[config.mk]
export PLATFORM = ihp-sg13g2
export DESIGN_NAME = alien_formation_mover
export DESIGN_NICKNAME = d
export VERILOG_FILES = /design/src/rtl/alien_formation_mover.sv
export SDC_FILE = /design/constraint.sdc
export NUM_CORES = 1
export LEC_CHECK = 0
export ABC_AREA = 1
export ABC_CLOCK_PERIOD_IN_PS = 3300
export BUFFER_PORTS_ARGS = -buffer_cell sg13g2_buf_4
export CAP_MARGIN = 20
export CORE_MARGIN = 20
export CORE_UTILIZATION = 50
export CTS_CLUSTER_SIZE = 8
export DETAILED_ROUTE_END_ITERATION = 10
export PLACE_DENSITY = 0.72
export SLEW_MARGIN = 0
export SYNTH_ARGS = -nofsm -noshare
export SYNTH_HDL_FRONTEND = slang
export SYNTH_SLANG_ARGS = --single-unit
[constraint.sdc]
create_clock -name clk -period 3.3 [get_ports clk]
set_clock_uncertainty 0.1 [all_clocks]
set_input_delay 0.165 -clock clk [delete_from_list [all_inputs] [get_ports clk]]
set_output_delay 0.165 -clock clk [all_outputs]
set_load 0.005 [all_outputs]
[src/rtl/alien_formation_mover.sv]
`default_nettype none
// ============================================================================
// Module      : alien_formation_mover
// Description : Per-frame motion controller for the alien formation. Sweeps
//               right / down / left / down in sub-pixel fixed point. The edges
//               follow the surviving columns, the speed grows with kills, the
//               block can freeze or restart, and it flags a landed formation.
// Revision    : 1.0 - initial release
// ============================================================================
module alien_formation_mover #(
  parameter int INIT_X      = 40,
  parameter int INIT_Y      = 40,
  parameter int LEFT_BOUND  = 40,
  parameter int RIGHT_BOUND = 599,
  parameter int BOTTOM_Y    = 400,
  parameter int Y_GAP       = 8,
  parameter int FRAC_BITS   = 6,
  parameter int BASE_SPEED  = 32,
  parameter int SPEED_STEP  = 4,
  parameter int MAX_ALIENS  = 40,
  parameter int TURBO_MULT  = 10,
  parameter int ALIVE_W     = 6
) (
  input  logic                clk,
  input  logic                resetN,
  input  logic                startOfFrame,
  input  logic                turbo,
  input  logic                freeze,
  input  logic                restart,
  input  logic [ALIVE_W-1:0]  aliveCount,
  input  logic [10:0]         leftColOffset,
  input  logic [10:0]         rightColOffset,
  output logic signed [10:0]  topLeftX,
  output logic signed [10:0]  topLeftY,
  output logic                movingRight,
  output logic                stepDown,
  output logic                landed
);

  localparam logic [2:0] S_RIGHT  = 3'd0;
  localparam logic [2:0] S_DOWN_L = 3'd1;
  localparam logic [2:0] S_LEFT   = 3'd2;
  localparam logic [2:0] S_DOWN_R = 3'd3;
  localparam logic [2:0] S_LANDED = 3'd4;

  // One pixel in fixed-point units, and the fixed-point forms of the constants.
  localparam int ONE_PX    = 1 << FRAC_BITS;
  localparam int X_INIT_FP = INIT_X * ONE_PX;
  localparam int Y_INIT_FP = INIT_Y * ONE_PX;
  localparam int Y_GAP_FP  = Y_GAP * ONE_PX;
  localparam int BOTTOM_FP = BOTTOM_Y * ONE_PX;

  logic [2:0]         state_q, state_d;
  logic signed [31:0] xFp_q, xFp_d;
  logic signed [31:0] yFp_q, yFp_d;
  logic signed [31:0] yTarget_q, yTarget_d;
  logic signed [31:0] speed_q, speed_d;
  logic               stepDown_q, stepDown_d;
  logic               landed_q, landed_d;

  logic signed [31:0] aliveExt;
  logic signed [31:0] aliveSat;
  logic signed [31:0] speedBase;
  logic signed [31:0] speedNew;
  logic signed [31:0] xMax;
  logic signed [31:0] xMin;
  logic signed [31:0] xStep;
  logic signed [31:0] yStep;

  // Kill-scaled speed and live-column edge limits, all in fixed point.
  always_comb begin
    aliveExt  = {{(32-ALIVE_W){1'b0}}, aliveCount};
    aliveSat  = (aliveExt > MAX_ALIENS) ? MAX_ALIENS : aliveExt;
    speedBase = BASE_SPEED + (MAX_ALIENS - aliveSat) * SPEED_STEP;
    speedNew  = turbo ? speedBase * TURBO_MULT : speedBase;
    xMax      = (RIGHT_BOUND - $signed({21'd0, rightColOffset})) * ONE_PX;
    xMin      = (LEFT_BOUND  - $signed({21'd0, leftColOffset}))  * ONE_PX;
  end

  // State and position registers; reset lands directly on the start position.
  always_ff @(posedge clk or negedge resetN) begin
    if (!resetN) begin
      state_q    <= S_RIGHT;
      xFp_q      <= X_INIT_FP;
      yFp_q      <= Y_INIT_FP;
      yTarget_q  <= Y_INIT_FP;
      speed_q    <= BASE_SPEED;
      stepDown_q <= 1'b0;
      landed_q   <= 1'b0;
    end else begin
      state_q    <= state_d;
      xFp_q      <= xFp_d;
      yFp_q      <= yFp_d;
      yTarget_q  <= yTarget_d;
      speed_q    <= speed_d;
      stepDown_q <= stepDown_d;
      landed_q   <= landed_d;
    end
  end

  // Next-state: restart wins, otherwise move only on an unfrozen frame pulse.
  always_comb begin
    state_d    = state_q;
    xFp_d      = xFp_q;
    yFp_d      = yFp_q;
    yTarget_d  = yTarget_q;
    speed_d    = speedNew;
    stepDown_d = 1'b0;
    xStep      = xFp_q;
    yStep      = yFp_q;
    if (restart) begin
      state_d   = S_RIGHT;
      xFp_d     = X_INIT_FP;
      yFp_d     = Y_INIT_FP;
      yTarget_d = Y_INIT_FP;
      speed_d   = BASE_SPEED;
    end else if (startOfFrame && !freeze) begin
      case (state_q)
        S_RIGHT: begin
          xStep = xFp_q + speed_q;
          if (xStep >= xMax) begin
            // Clamping also catches a formation already past a moved edge.
            xFp_d      = xMax;
            yTarget_d  = yFp_q + Y_GAP_FP;
            stepDown_d = 1'b1;
            state_d    = S_DOWN_L;
          end else begin
            xFp_d = xStep;
          end
        end
        S_LEFT: begin
          xStep = xFp_q - speed_q;
          if (xStep <= xMin) begin
            xFp_d      = xMin;
            yTarget_d  = yFp_q + Y_GAP_FP;
            stepDown_d = 1'b1;
            state_d    = S_DOWN_R;
          end else begin
            xFp_d = xStep;
          end
        end
        S_DOWN_L, S_DOWN_R: begin
          yStep = yFp_q + speed_q;
          if (yStep > yTarget_q) begin
            yStep = yTarget_q;
          end
          yFp_d = yStep;
          // Reaching the bottom beats finishing the descent.
          if (yStep >= BOTTOM_FP) begin
            state_d = S_LANDED;
          end else if (yStep == yTarget_q) begin
            state_d = (state_q == S_DOWN_L) ? S_LEFT : S_RIGHT;
          end
        end
        default: begin
          // Landed (and any unused code) holds position until restart.
        end
      endcase
    end
    landed_d = (state_d == S_LANDED);
  end

  // Outputs: pixel positions are the floor of the fixed-point registers.
  always_comb begin
    topLeftX    = xFp_q[FRAC_BITS+10:FRAC_BITS];
    topLeftY    = yFp_q[FRAC_BITS+10:FRAC_BITS];
    movingRight = (state_q == S_RIGHT) || (state_q == S_DOWN_R);
    stepDown    = stepDown_q;
    landed      = landed_q;
  end

endmodule
`default_nettype wire

* Word level (Yosys, flattened, before mapping)
Index checks and enable logic that the tools add are counted.
** Cells by class
- Muxes and demuxes :: 33
- Multiply operators :: 1
- Add/subtract/negate cells :: 8
- Equality and inequality tests :: 7
- Reduce and logical (&&, ||, !) cells :: 11
- $lt $le $gt $ge :: 5
** Operator list (count)
- 32-bit two-way mux :: 17
- 32-bit case mux with 2 select lines :: 2
- 32-bit adder :: 2
- 32-bit by 11-bit adder with 32-bit output, second input constant :: 1
- 32-bit == test :: 1
- 32-bit by 16-bit >= comparator with 1-bit output, second input constant :: 1
- 32-bit by 18-bit >= comparator with 1-bit output :: 1
- 32-bit greater-than comparator :: 1
- 32-bit by 18-bit less-or-equal comparator with 1-bit output :: 1
- 32-bit subtractor :: 1
- 3-bit two-way mux :: 6
- 10-bit by 4-bit multiplier with 14-bit output, second input constant :: 1
- 10-bit by 11-bit subtractor with 12-bit output, first input constant :: 1
- 6-bit by 11-bit subtractor with 12-bit output, first input constant :: 1
- 7-bit by 9-bit adder with 10-bit output, first input constant :: 1
- 3-bit case mux with 3 select lines :: 1
- 6-bit by 6-bit subtractor with 7-bit output, first input constant :: 1
- 3-bit by 2-bit == test with 1-bit output, second input constant :: 2
- 6-bit greater-than comparator, second input constant :: 1
- 6-bit two-way mux :: 1
- 3-bit != test, second input constant :: 2
- 1-bit two-way mux :: 4
- 2-bit AND reduction :: 2
- 4-bit AND reduction :: 1
- other kinds (11) :: 12
** Storage, ports and cells
- Bits in registers :: 133
- Bits of input ports :: 34
- Word-level logic and storage cells :: 72
- Output and inout bits :: 25

* Logic depth before layout (Yosys ltp)
Gate-level depths: netlist of run 1.
- Depth after elaboration :: 13
- Gate-level depth with buffers :: 57
- Mapped depth without buffers :: 53

* Worst setup path before layout of run 1
Ideal clock, no wire load.
- Path type :: reg2reg
- Start :: reg speed_q[3]
- End :: reg yTarget_q[7]
- Stages on the path, launching flop included :: 39
- Library setup time :: 0.126 ns
- Clock period less this slack :: 3.640 ns
- Buffers on the path :: 4
- Setup slack :: -0.340 ns
- Required time :: 3.074 ns
- Data arrival time :: 3.414 ns
- Path through :: dfrbpq_1 > buf_8 > xnor2_1 > nor2_2 > a21oi_2 > nor2_2 > a21oi_2 > a21oi_2 > o21ai_1 > a21oi_2 > inv_1 > a21oi_1 > a21oi_1 > o21ai_1 > o21ai_1 > o21ai_1 > nand4_1 > nor2_2 > (+3 left out) > nor3_2 > nand3_1 > nor2_2 > nand2_2 > nor3_2 > nand3_1 > xnor2_1 > inv_1 > o21ai_1 > nand2_1 > nand2_1 > buf_4 > nor2_2 > nor3_2 > buf_8 > buf_8 > nand3_1 > o21ai_1
** Between the ends
- Longest elaborated chain between the ends :: 4
- Elaborated cells on any way between the ends :: 7
- Classes of those cells :: add/sub: 2; order compare: 2; eq/ne: 2; reduce/logical: 1
** RTL lines
- from (decl) :: line 57 : logic signed [31:0] speed_q, speed_d;
- from (signal assigned) :: line 95 : speed_q <= speed_d;
- 32-bit subtractor / 32-bit adder (equally long branches) :: line 132, 120
- 32-bit by 18-bit less-or-equal comparator with 1-bit output / 32-bit by 18-bit >= comparator with 1-bit output (equally long branches) :: line 133, 121
- 3-bit != test (no source line)
- 4-bit AND reduction (no source line) (*)
- to (signal assigned) :: line 94 : yTarget_q <= yTarget_d;
- to (decl) :: line 56 : logic signed [31:0] yTarget_q, yTarget_d;
Mark *: on every way between the ends. The rest lies on a longest branch, timed or not.
A chain may end at the register's enable or synchronous reset.

* Worst setup path in the final report of run 1
- Start :: reg speed_q[3]
- End :: reg landed_q (netlist: landed)
** Between the ends
- Longest elaborated chain between the ends :: 13
- Elaborated cells on any way between the ends :: 20
- Classes of those cells :: add/sub: 3; order compare: 4; eq/ne: 2; mux: 11
** RTL lines
- branches (longest 9 deep; another with 32-bit adder)
- 3-bit case mux with 3 select lines (*) :: line 118 : case (state_q)
- 3-bit two-way mux (*) :: line 117 : end else if (startOfFrame && !freeze) begin
- 3-bit two-way mux (*) :: line 111 : if (restart) begin
- 3-bit == test (*) :: line 160 : landed_d = (state_d == S_LANDED);
- net landed_d :: line 59 : logic landed_q, landed_d;
- to (signal assigned) :: line 97 : landed_q <= landed_d;
- to (decl) :: line 59
Mark *: on every way through the listed nets, which the timed path passes. The select of a mux whose other input is x is not followed.

==> results of run 1 <==
[power by group through the flow]
stage	sequential [mW]	clock, mW	combinational (mW)
2_1_floorplan	1.94	0	0.804
3_3_place_gp	1.96	0	1.16
3_5_place_dp	1.96	0	1.19
4_1_cts	1.95	1.15	1.40
5_1_grt	1.96	1.20	1.84
6_report	1.95	1.14	1.70
[cell families after synthesis]
| group | after synthesis | share of synthesized area |
|---|---|---|
| buf+inv | 288 | 0.1209 |
| compound gates | 297 | 0.1640 |
| simple gates | 657 | 0.3238 |
| xor+xnor | 103 | 0.08622 |
| flops | 108 | 0.3051 |
[worst max-delay path: cells and delay by family (launching register included)]
kind                      cells  cell delay (ns)
AOI/OAI and AO/OA             4             0.38
and+or+nand+nor              31             2.66
buffers and inverters         7             0.61
DFF                           1             0.20
xor gates and xnor gates      1             0.13
[through the flow]
stage,cell area [um2],util,setup WS (ns),std cells
final,23920,0.7096,-0.8675,1995
after global routing,23920,0.7096,-1.175,1995
after CTS,22730,0.6744,-0.5845,1952
after detailed placement,20560,0.6099,-0.6690,1827
after global placement,20550,0.6097,-0.4577,1826
after floorplan,17510,-,-0.3247,1453
[timing repair]
item                                    in CTS  in global routing
hold buffers                                 3                  0
setup buffers                              103                 66
pin swaps                                   48                 57
gates resized for setup                    108                145
endpoints found under the setup margin      97                 99
endpoints found under the hold margin        6                  0
[sequential cells by signal (all words and copies together), names as in the netlist]
register / flops
yFp_q: 32
state_q: 3
xFp_q: 30
yTarget_q: 32
stepDown: 1
landed: 1
speed_q: 9
[layer usage]
metal	vias to the layer above	global-route usage	share of wire
Metal3	629	0.1757	0.42
Metal5	-	0	0.0024
Metal2	5231	0.2705	0.49
Metal4	9	0.004112	0.084
Metal1	5848	-	-
[cell usage after synthesis]
| cell type | instances |
|---|---|
| buf_8 | 16 |
| buf_2 | 5 |
| nor3_1 | 41 |
| xnor2_1 | 80 |
| inv_8 | 1 |
| a21oi_1 | 93 |
| nor2b_1 | 19 |
| nand2_2 | 35 |
| a22oi_1 | 41 |
| nor4_2 | 3 |
| inv_1 | 203 |
| or2_1 | 2 |
| nor2b_2 | 3 |
| and4_1 | 1 |
| buf_1 | 48 |
| buf_4 | 7 |
| inv_2 | 6 |
| buf_16 | 1 |
| nor4_1 | 8 |
| a21oi_2 | 10 |
| dfrbpq_1 | 108 |
| a21o_1 | 6 |
| and3_1 | 2 |
| nor3_2 | 7 |
| o21ai_1 | 147 |
| nand3_1 | 73 |
| nor2_1 | 123 |
| inv_4 | 1 |
| nand2_1 | 251 |
| nand2b_1 | 23 |
| nor2_2 | 28 |
| and2_1 | 5 |
| xor2_1 | 23 |
| nand4_1 | 17 |
| nand2b_2 | 2 |
| nand3b_1 | 14 |
[how the worst max path moves through the flow]
| stage | startpoint | to | slack (ns) | cells past startpoint |
|---|---|---|---|---|
| 2_1_floorplan | speed_q[3] | yTarget_q[7] | -0.32 | 38 |
| 3_3_place_gp | speed_q[3] | landed | -0.46 | 45 |
| 3_5_place_dp | speed_q[3] | yTarget_q[2] | -0.67 | 44 |
| 4_1_cts | speed_q[3] | landed | -0.58 | 45 |
| 5_1_grt | speed_q[3] | landed | -1.17 | 43 |
| 6_report | speed_q[3] | landed | -0.87 | 43 |
[final cells by class]
| class | instances | area (um2) |
|---|---|---|
| clock buffers | 17 | 749.3 |
| clock inverters | 4 | 21.77 |
| fillers | 1549 | 9789 |
| inverters | 211 | 1227 |
| multi-input cells | 1057 | 10580 |
| flip-flops and latches | 108 | 5300 |
| repair buffers | 598 | 6040 |
==> results.cfg, run 1 <==
[clock_network]
clockBufferDepth = 2
htree_levels = 4
cts_sinks = 108
cts_tree = done
insertion_delay_ns = 0.30
clk_pin_slew_worst_paths_ns = 0.03
cts_made_buffers = 17
cts_root_buffer = buf_8

[logic_synthesis]
synthCells = 1453
yosysWarnings = 1
syn-num-nets = 1487
synth_top_area_frac = 0.3051
ys_seq_area_frac = 0.3051
ys_types = 36
synth_area_leaders = dfrbpq_1, nand2_1, o21ai_1
synth.avg_cell_area_um2 = 11.94
syn_area_um2 = 17340
synth-seq-cells = 108
post-synth-top-area-cell = dfrbpq_1

[worst_hold_path]
hold_class = input port to flop
whs_path_depth = 4
worstHoldEndpoint = speed_q[7]
min-delay-start = turbo

[die]
die-area_um2 = 51180
die_h_um = 226.2
initial_core_util = 0.5145
rows = 48
core_um2 = 33700
tapCellCount = 0
pin_count = 59
die_w_um = 226.2

[sta]
fin_tns_setup_ns = -59.03
setup_ws_ns = -0.8675
tightestPinTransition_ns = 0.3125
fmax_mhz = 240.0
setup_viol = 98
drv_slew = 0
whs_ns = 0.02830
period_minus_slack_ns = 4.168
period_share = 1.263
hold_viol = 0
drv_fanout = 1
relSlewSlack = 0.8754
rsz0062_at_grt = yes

[power_and_ir_drop]
p_leak_nw = 805.8
p_seq_frac = 0.407
switchingPower_mw = 1.347
p_clk_frac = 0.237
combPwrFrac = 0.355
ir_worst_vdd_v = 0.004869
power_mw = 4.795
internal_power_mw = 3.447
powerDensity_nw_per_um2 = 200.5
switching_share = 0.2810

[detailed_routing]
routed_via_density = 5.873
metal4_length_um = 3803
vias = 11720
ant_nets = 0
drc_errors = 0
routed_wirelength_um = 45450
wire_per_inst_um = 22.78
firstDrtPassIters = 5
dr_wl_metal3_um = 19040
drt_iter0_drc = 895
wl_metal2_um = 22500

[worst_setup_path]
reg2reg_slack_ns = -0.87
cp-end-kind = flop
crit_required_ns = 3.39
slowest_stage = dfrbpq_2
critPathKind = flop to flop
cp.arrival_ns = 4.25
r2r-end = landed
worst-r2r-cell-count = 43
cp_common_cell = nand2_2
cp_slowest_stage_delay_ns = 0.20
start_kind = flop
critPathMaxFanout = 7
reg2reg_from = speed_q[3]

[placed_design]
hpwl_um = 31250
io_buffers = 58
routabilityCongestion = 0.5056

[final_layout]
diodes = 0
final_cell_mix = buf_1, inv_1, nand2_1
layout_commonest_cell = buf_1
area_growth_pct = 37.91
drive_above_1_share = 0.2000
fin_nets = 2027

[grt]
grt_pass1_wl_um = 67810
track_usage = 0.1099
grt_max_degree = 17
antenna_found_initial = 0
grt_pass1_vias = 11080
grt_overflow = 0

[run_status]
outcome = finished, violations left
violations = fanout limit, setup timing

[flow_run]
drv_cap = 0
No activity file was read; power rests on OpenSTA's default activity.
==> run 2: changes to the inputs <==
--- a/config.mk
+++ b/config.mk
@@ -5,7 +5,6 @@
 export SDC_FILE = /design/constraint.sdc
 export NUM_CORES = 1
 export LEC_CHECK = 0
-export ABC_AREA = 1
 export ABC_CLOCK_PERIOD_IN_PS = 3300
 export BUFFER_PORTS_ARGS = -buffer_cell sg13g2_buf_4
 export CAP_MARGIN = 20
@@ -13,7 +12,7 @@
 export CORE_UTILIZATION = 50
 export CTS_CLUSTER_SIZE = 8
 export DETAILED_ROUTE_END_ITERATION = 10
-export PLACE_DENSITY = 0.72
+export PLACE_DENSITY = 0.7
 export SLEW_MARGIN = 0
 export SYNTH_ARGS = -nofsm -noshare
 export SYNTH_HDL_FRONTEND = slang
==> results.cfg, run 2 <==
[run_status]
outcome = finished, violations left
violations = fanout limit

[placed_design]
hpwl_um = 44850
routabilityCongestion = 0.5218
dp_cells = 2006
io_buffers = 58
pre_cts_ws_ns = -0.1672

[worst_hold_path]
whs_path_depth = 3
hold_class = input port to flop
min-delay-start = turbo

[final_layout]
final_cell_mix = buf_1, o21ai_1, nand2_1
area.sequential_um2 = 5300
layout_commonest_cell = buf_1
top_regs = yFp_q: 32 flops, yTarget_q: 32 flops, xFp_q: 30 flops
diodes = 0
multiInputGateArea_um2 = 15970
drive_above_1_share = 0.09313
area_growth_pct = 3.867
fin_nets = 2115
final_cell_count_no_fill = 2083
fillers = 2912

[logic_synthesis]
synth-seq-cells = 108
synth_ff_type = dfrbpq_1
post-synth-top-area-cell = dfrbpq_1
synthCells = 2036
yosysWarnings = 1
synth.avg_cell_area_um2 = 12.12
yosysMostFrequentCell = buf_1
syn_area_um2 = 24680
ys_seq_area_frac = 0.2144
synth_top_area_frac = 0.2144
syn-num-nets = 2070
ys_types = 39
ys_top_cells_by_count = buf_1, nand2_1, o21ai_1, nor2_1, a21oi_1
synth_area_leaders = dfrbpq_1, o21ai_1, buf_1

[sta]
whs_ns = 0.03384
hold_viol = 0
period_minus_slack_ns = 3.171
period_share = 0.9610
drv_fanout = 1
setup_ws_ns = 0.1287
relSlewSlack = 0.8396
setup_viol = 0
fin_tns_setup_ns = 0
tightestPinTransition_ns = 0.4022
drv_slew = 0
fmax_mhz = 315.3

[power_and_ir_drop]
internal_power_mw = 3.278
combPwrFrac = 0.338
power_mw = 4.730
switching_share = 0.3065
powerDensity_nw_per_um2 = 184.5
ir_worst_vdd_v = 0.005392
p_leak_nw = 1542
p_seq_frac = 0.421
p_clk_frac = 0.240
switchingPower_mw = 1.450

[clock_network]
cts_tree = done
cts_made_buffers = 17
cts_sinks = 108
htree_levels = 4
clockBufferDepth = 2
insertion_delay_ns = 0.31
clk_pin_slew_worst_paths_ns = 0.03
cts_root_buffer = buf_8

[worst_setup_path]
critPathKind = flop to flop
crit_required_ns = 3.38
r2r-end = xFp_q[20]
crit_start = xFp_q[6]
reg2reg_slack_ns = 0.13
worst-r2r-cell-count = 20
cp-end-kind = flop
cp_common_cell = a221oi_1
critPathMaxFanout = 8
start_kind = flop
reg2reg_from = xFp_q[6]
slowest_stage = a221oi_1
cp.arrival_ns = 3.25
cp_cell_sequence = buf_2 > nand2b_1 > a221oi_1 > or3_1 > a21o_1 > a21o_2 > buf_4 > a21oi_2 > xor2_1 > a221oi_1 > buf_1 > and4_1 > a221oi_1 > o21ai_1 > buf_2 > buf_8 > buf_2 > a221oi_1 > a21o_1 > a22oi_1
crit_path_end = xFp_q[20]
cp_slowest_stage_delay_ns = 0.25

[die]
pin_count = 59
core_um2 = 48620
die_w_um = 262.2
rows = 58
die_h_um = 262.2
tapCellCount = 0
die-area_um2 = 68730
initial_core_util = 0.5076

[grt]
track_usage = 0.1049
grt_pass1_vias = 13810
grt_pass1_wl_um = 88300
antenna_found_initial = 0
grt_max_degree = 17
grt_overflow = 0

[detailed_routing]
drt_iter0_drc = 1155
routed_via_density = 7.051
drc_errors = 0
ant_nets = 0
routed_wirelength_um = 56060
vias = 14690
firstDrtPassIters = 5
wire_per_inst_um = 26.92

[flow_run]
drv_cap = 0
==> run 2: how the worst min path moves through the flow <==
stage / to / slack [ns]
detailed placement: yTarget_q[25] / 0.20
finish: speed_q[4] / 0.03
floorplan: landed / 0.16
CTS: speed_q[4] / 0.006
global placement: yFp_q[23] / 0.20
global route: speed_q[4] / 0.02
==> run 2: power groups by stage <==
stage               Clock [mW]  Sequential [mW]  Combinational (mW)
finish                    1.14             1.99                1.60
global route              1.20             2.00                1.76
CTS                       1.15             1.99                1.51
detailed placement           0             2.00                1.49
global placement             0             2.00                1.46
floorplan                    0             1.93                1.28
==> run 2: cell families after synthesis <==
group,share of synthesized area
AOI/OAI and AO/OA,0.2265
xor gates and xnor gates,0.07294
buffers and inverters,0.1421
DFF,0.2144
muxes,0.03530
and+or+nand+nor,0.3088
==> run 2: layout make-up <==
cell class / instances / area share
multi-input cells: 1529 / 0.6231
inverters: 93 / 0.01989
repair buffers: 332 / 0.1202
clock buffers: 17 / 0.02923
clock inverters: 4 / 0.0008494
flip-flops and latches: 108 / 0.2068
==> run 2: layer usage <==
layer / global-route usage / wire [um] / up-vias
Metal2: 0.2652 / 28140 / 6825
Metal1: - / - / 7163
Metal5: 0 / 73 / -
Metal4: 0.003152 / 3878 / 12
Metal3: 0.1627 / 23970 / 687
==> run 2: stage by stage <==
| step | cell area, um2 | utilization |
|---|---|---|
| CTS | 25110 | 0.5165 |
| global route | 25630 | 0.5272 |
| detailed placement | 24170 | 0.4972 |
| floorplan | 24680 | - |
| global placement | 24170 | 0.4972 |
| finish | 25630 | 0.5272 |
==> run 2: timing repair <==
item                                    CTS  global route
endpoints found under the hold margin     7             0
pin swaps                                 7            27
hold buffers                              5             0
endpoints found under the setup margin   50            94
cloned                                    0             0
resized for setup                         4            41
setup buffers                             8            43
==> run 2: worst max-delay path: cells and delay by family, from the launching register on <==
kind	cells	cell delay, ns
AO/OA/AOI/OAI	10	1.35
XOR/XNOR	1	0.14
buffers and inverters	6	0.76
flip-flops	1	0.24
AND/OR/NAND/NOR	3	0.44
==> run 3: changes to the inputs <==
--- a/config.mk
+++ b/config.mk
@@ -8,11 +8,13 @@
 export ABC_CLOCK_PERIOD_IN_PS = 3300
 export BUFFER_PORTS_ARGS = -buffer_cell sg13g2_buf_4
 export CAP_MARGIN = 20
+export CELL_PAD_IN_SITES_DETAIL_PLACEMENT = 0
+export CELL_PAD_IN_SITES_GLOBAL_PLACEMENT = 1
 export CORE_MARGIN = 20
-export CORE_UTILIZATION = 50
+export CORE_UTILIZATION = 45
 export CTS_CLUSTER_SIZE = 8
 export DETAILED_ROUTE_END_ITERATION = 10
-export PLACE_DENSITY = 0.7
+export PLACE_DENSITY = 0.77
 export SLEW_MARGIN = 0
 export SYNTH_ARGS = -nofsm -noshare
 export SYNTH_HDL_FRONTEND = slang
==> results.cfg, run 3 (synthesis gave the netlist of run 2 again) <==
[run_status]
outcome = finished, violations left
violations = fanout limit

[final_layout]
fillers = 3395
area_growth_pct = 3.456
final_cell_count_no_fill = 2075
final_cell_mix = buf_1, o21ai_1, nand2_1
fin_nets = 2107
drive_above_1_share = 0.08819
layout_commonest_cell = buf_1
diodes = 0
multiInputGateArea_um2 = 15940
area.sequential_um2 = 5294
top_regs = yFp_q: 32 flops, yTarget_q: 32 flops, xFp_q: 30 flops
utilization = 0.4737

[worst_setup_path]
crit_required_ns = 3.39
critPathMaxFanout = 8
critPathKind = flop to flop
cp_slowest_stage_delay_ns = 0.32
cp_cell_sequence = a22oi_1 > or3_1 > and3_1 > nor3_1 > nor4_1 > a21oi_1 > nor4_1 > o21ai_1 > a221oi_1 > o21ai_1 > buf_2 > nor2_2 > or3_1 > buf_4 > buf_1 > nor3_2 > a21o_1
start_kind = flop
crit_family = simple AND/OR/NAND/NOR gates
cp.arrival_ns = 3.23
crit_buf_inv = 3
cp-end-kind = flop
slowest_stage = nor4_1

[power_and_ir_drop]
ir_worst_vdd_v = 0.002599
p_clk_frac = 0.243
powerDensity_nw_per_um2 = 185.6
switching_share = 0.3099
internal_power_mw = 3.268
p_seq_frac = 0.421
p_leak_nw = 1868
combPwrFrac = 0.337
switchingPower_mw = 1.468

[detailed_routing]
vias = 14490
ant_nets = 0
routed_wirelength_um = 58310
drc_errors = 0
drt_iter0_drc = 936
routed_via_density = 6.981
firstDrtPassIters = 4
wire_per_inst_um = 28.10

[clock_network]
clockBufferDepth = 2
cts_sinks = 108
htree_levels = 4
insertion_delay_ns = 0.32
cts_made_buffers = 17
clk_pin_slew_worst_paths_ns = 0.03
cts_tree = done
cts_root_buffer = buf_8

[placed_design]
hpwl_um = 46360
dp_cells = 2007
routabilityCongestion = 0.5044
io_buffers = 58

[sta]
setup_viol = 0
tightestPinTransition_ns = 0.3761
hold_viol = 0
relSlewSlack = 0.8500
rsz0062_at_grt = yes
period_minus_slack_ns = 3.143
period_share = 0.9525
whs_ns = 0.03457
fmax_mhz = 318.1
drv_fanout = 1
drv_slew = 0

[die]
initial_core_util = 0.4578
pin_count = 59
die_w_um = 274.2
tapCellCount = 0
die-area_um2 = 75170
die_h_um = 274.2
core_um2 = 53900
rows = 61

[flow_run]
drv_cap = 0

[worst_hold_path]
hold_class = input port to flop

[grt]
track_usage = 0.09904
grtUsagemetal4 = 0.002731
grtUsagemetal3 = 0.1553
grt_pass1_vias = 13720
antenna_found_initial = 0
top_usage_layer = Metal2
grt_max_degree = 17
grt_pass1_wl_um = 90910
metal2_usage = 0.2481
grt_overflow = 0
run 3: changes by cell type in the layout (fill, tap and decap cells not counted), sizes merged:
cell         delta
buf            -10
dlygate4sd3     +2
run 3: metal layers:
layer   wire, um  part of all wire  vias up
Metal3     25640              0.44      552
Metal2     29470              0.51     6781
Metal4      3179             0.055        8
Metal1         -                 -     7145
Metal5        14           0.00024        -
run 3: power by group through the flow:
| stage | Sequential, mW | Combinational (mW) | Clock, mW |
|---|---|---|---|
| floorplan | 1.93 | 1.28 | 0 |
| global placement | 2.01 | 1.50 | 0 |
| detailed placement | 2.01 | 1.51 | 0 |
| CTS | 1.99 | 1.53 | 1.17 |
| global route | 2.00 | 1.75 | 1.22 |
| finish | 1.99 | 1.60 | 1.15 |
run 3: worst paths after layout:
check / from / endpoint / slack, ns / cells after the start
worst max register to register: xFp_q[3] / yTarget_q[5] / 0.16 / 17
min in group asynchronous: resetN / yFp_q[20] / 0.36 / 2
worst min-delay path: startOfFrame / state_q[2] / 0.03 / 4
max in group asynchronous: resetN / yTarget_q[11] / 2.02 / 5
worst min register to register: yTarget_q[7] / yTarget_q[7] / 0.22 / 2
worst max-delay path: xFp_q[3] / yTarget_q[5] / 0.16 / 17
run 3: worst register-to-register path: stages (launching register included):
cell and delay, ns:
dfrbpq_1 0.25, a22oi_1 0.14, or3_1 0.15, and3_1 0.27, nor3_1 0.09, nor4_1 0.32
a21oi_1 0.14, nor4_1 0.17, o21ai_1 0.17, a221oi_1 0.25, o21ai_1 0.16, buf_2 0.11
nor2_2 0.06, or3_1 0.15, buf_4 0.15, buf_1 0.18, nor3_2 0.06, a21o_1 0.11
run 3: metrics by stage:
step	setup WS [ns]	TNS [ns]	instance area [um2]	power (mW)
5_1_grt	-0.01707	-0.04112	25530	4.968
6_report	0.1566	0	25530	4.738
2_1_floorplan	0.5472	0	24680	3.212
4_1_cts	0.01658	0	25130	4.689
3_5_place_dp	0.01778	0	24240	3.519
3_3_place_gp	0.04977	0	24240	3.502
run 3: final cells by class:
cell class / instances / area share
multi-input combinational: 1529 / 0.6245
sequential: 108 / 0.2074
timing repair buffer: 324 / 0.1180
clock buffer: 17 / 0.02935
inverter: 93 / 0.01990
clock inverter: 4 / 0.0008528
run 3: repair_timing:
item / in CTS / in global routing
endpoints found under the setup margin: 1 / 82
pin swaps: 0 / 28
resized for setup: 1 / 26
endpoints found under the hold margin: 13 / 0
hold buffers: 7 / 0
setup buffers: 0 / 40
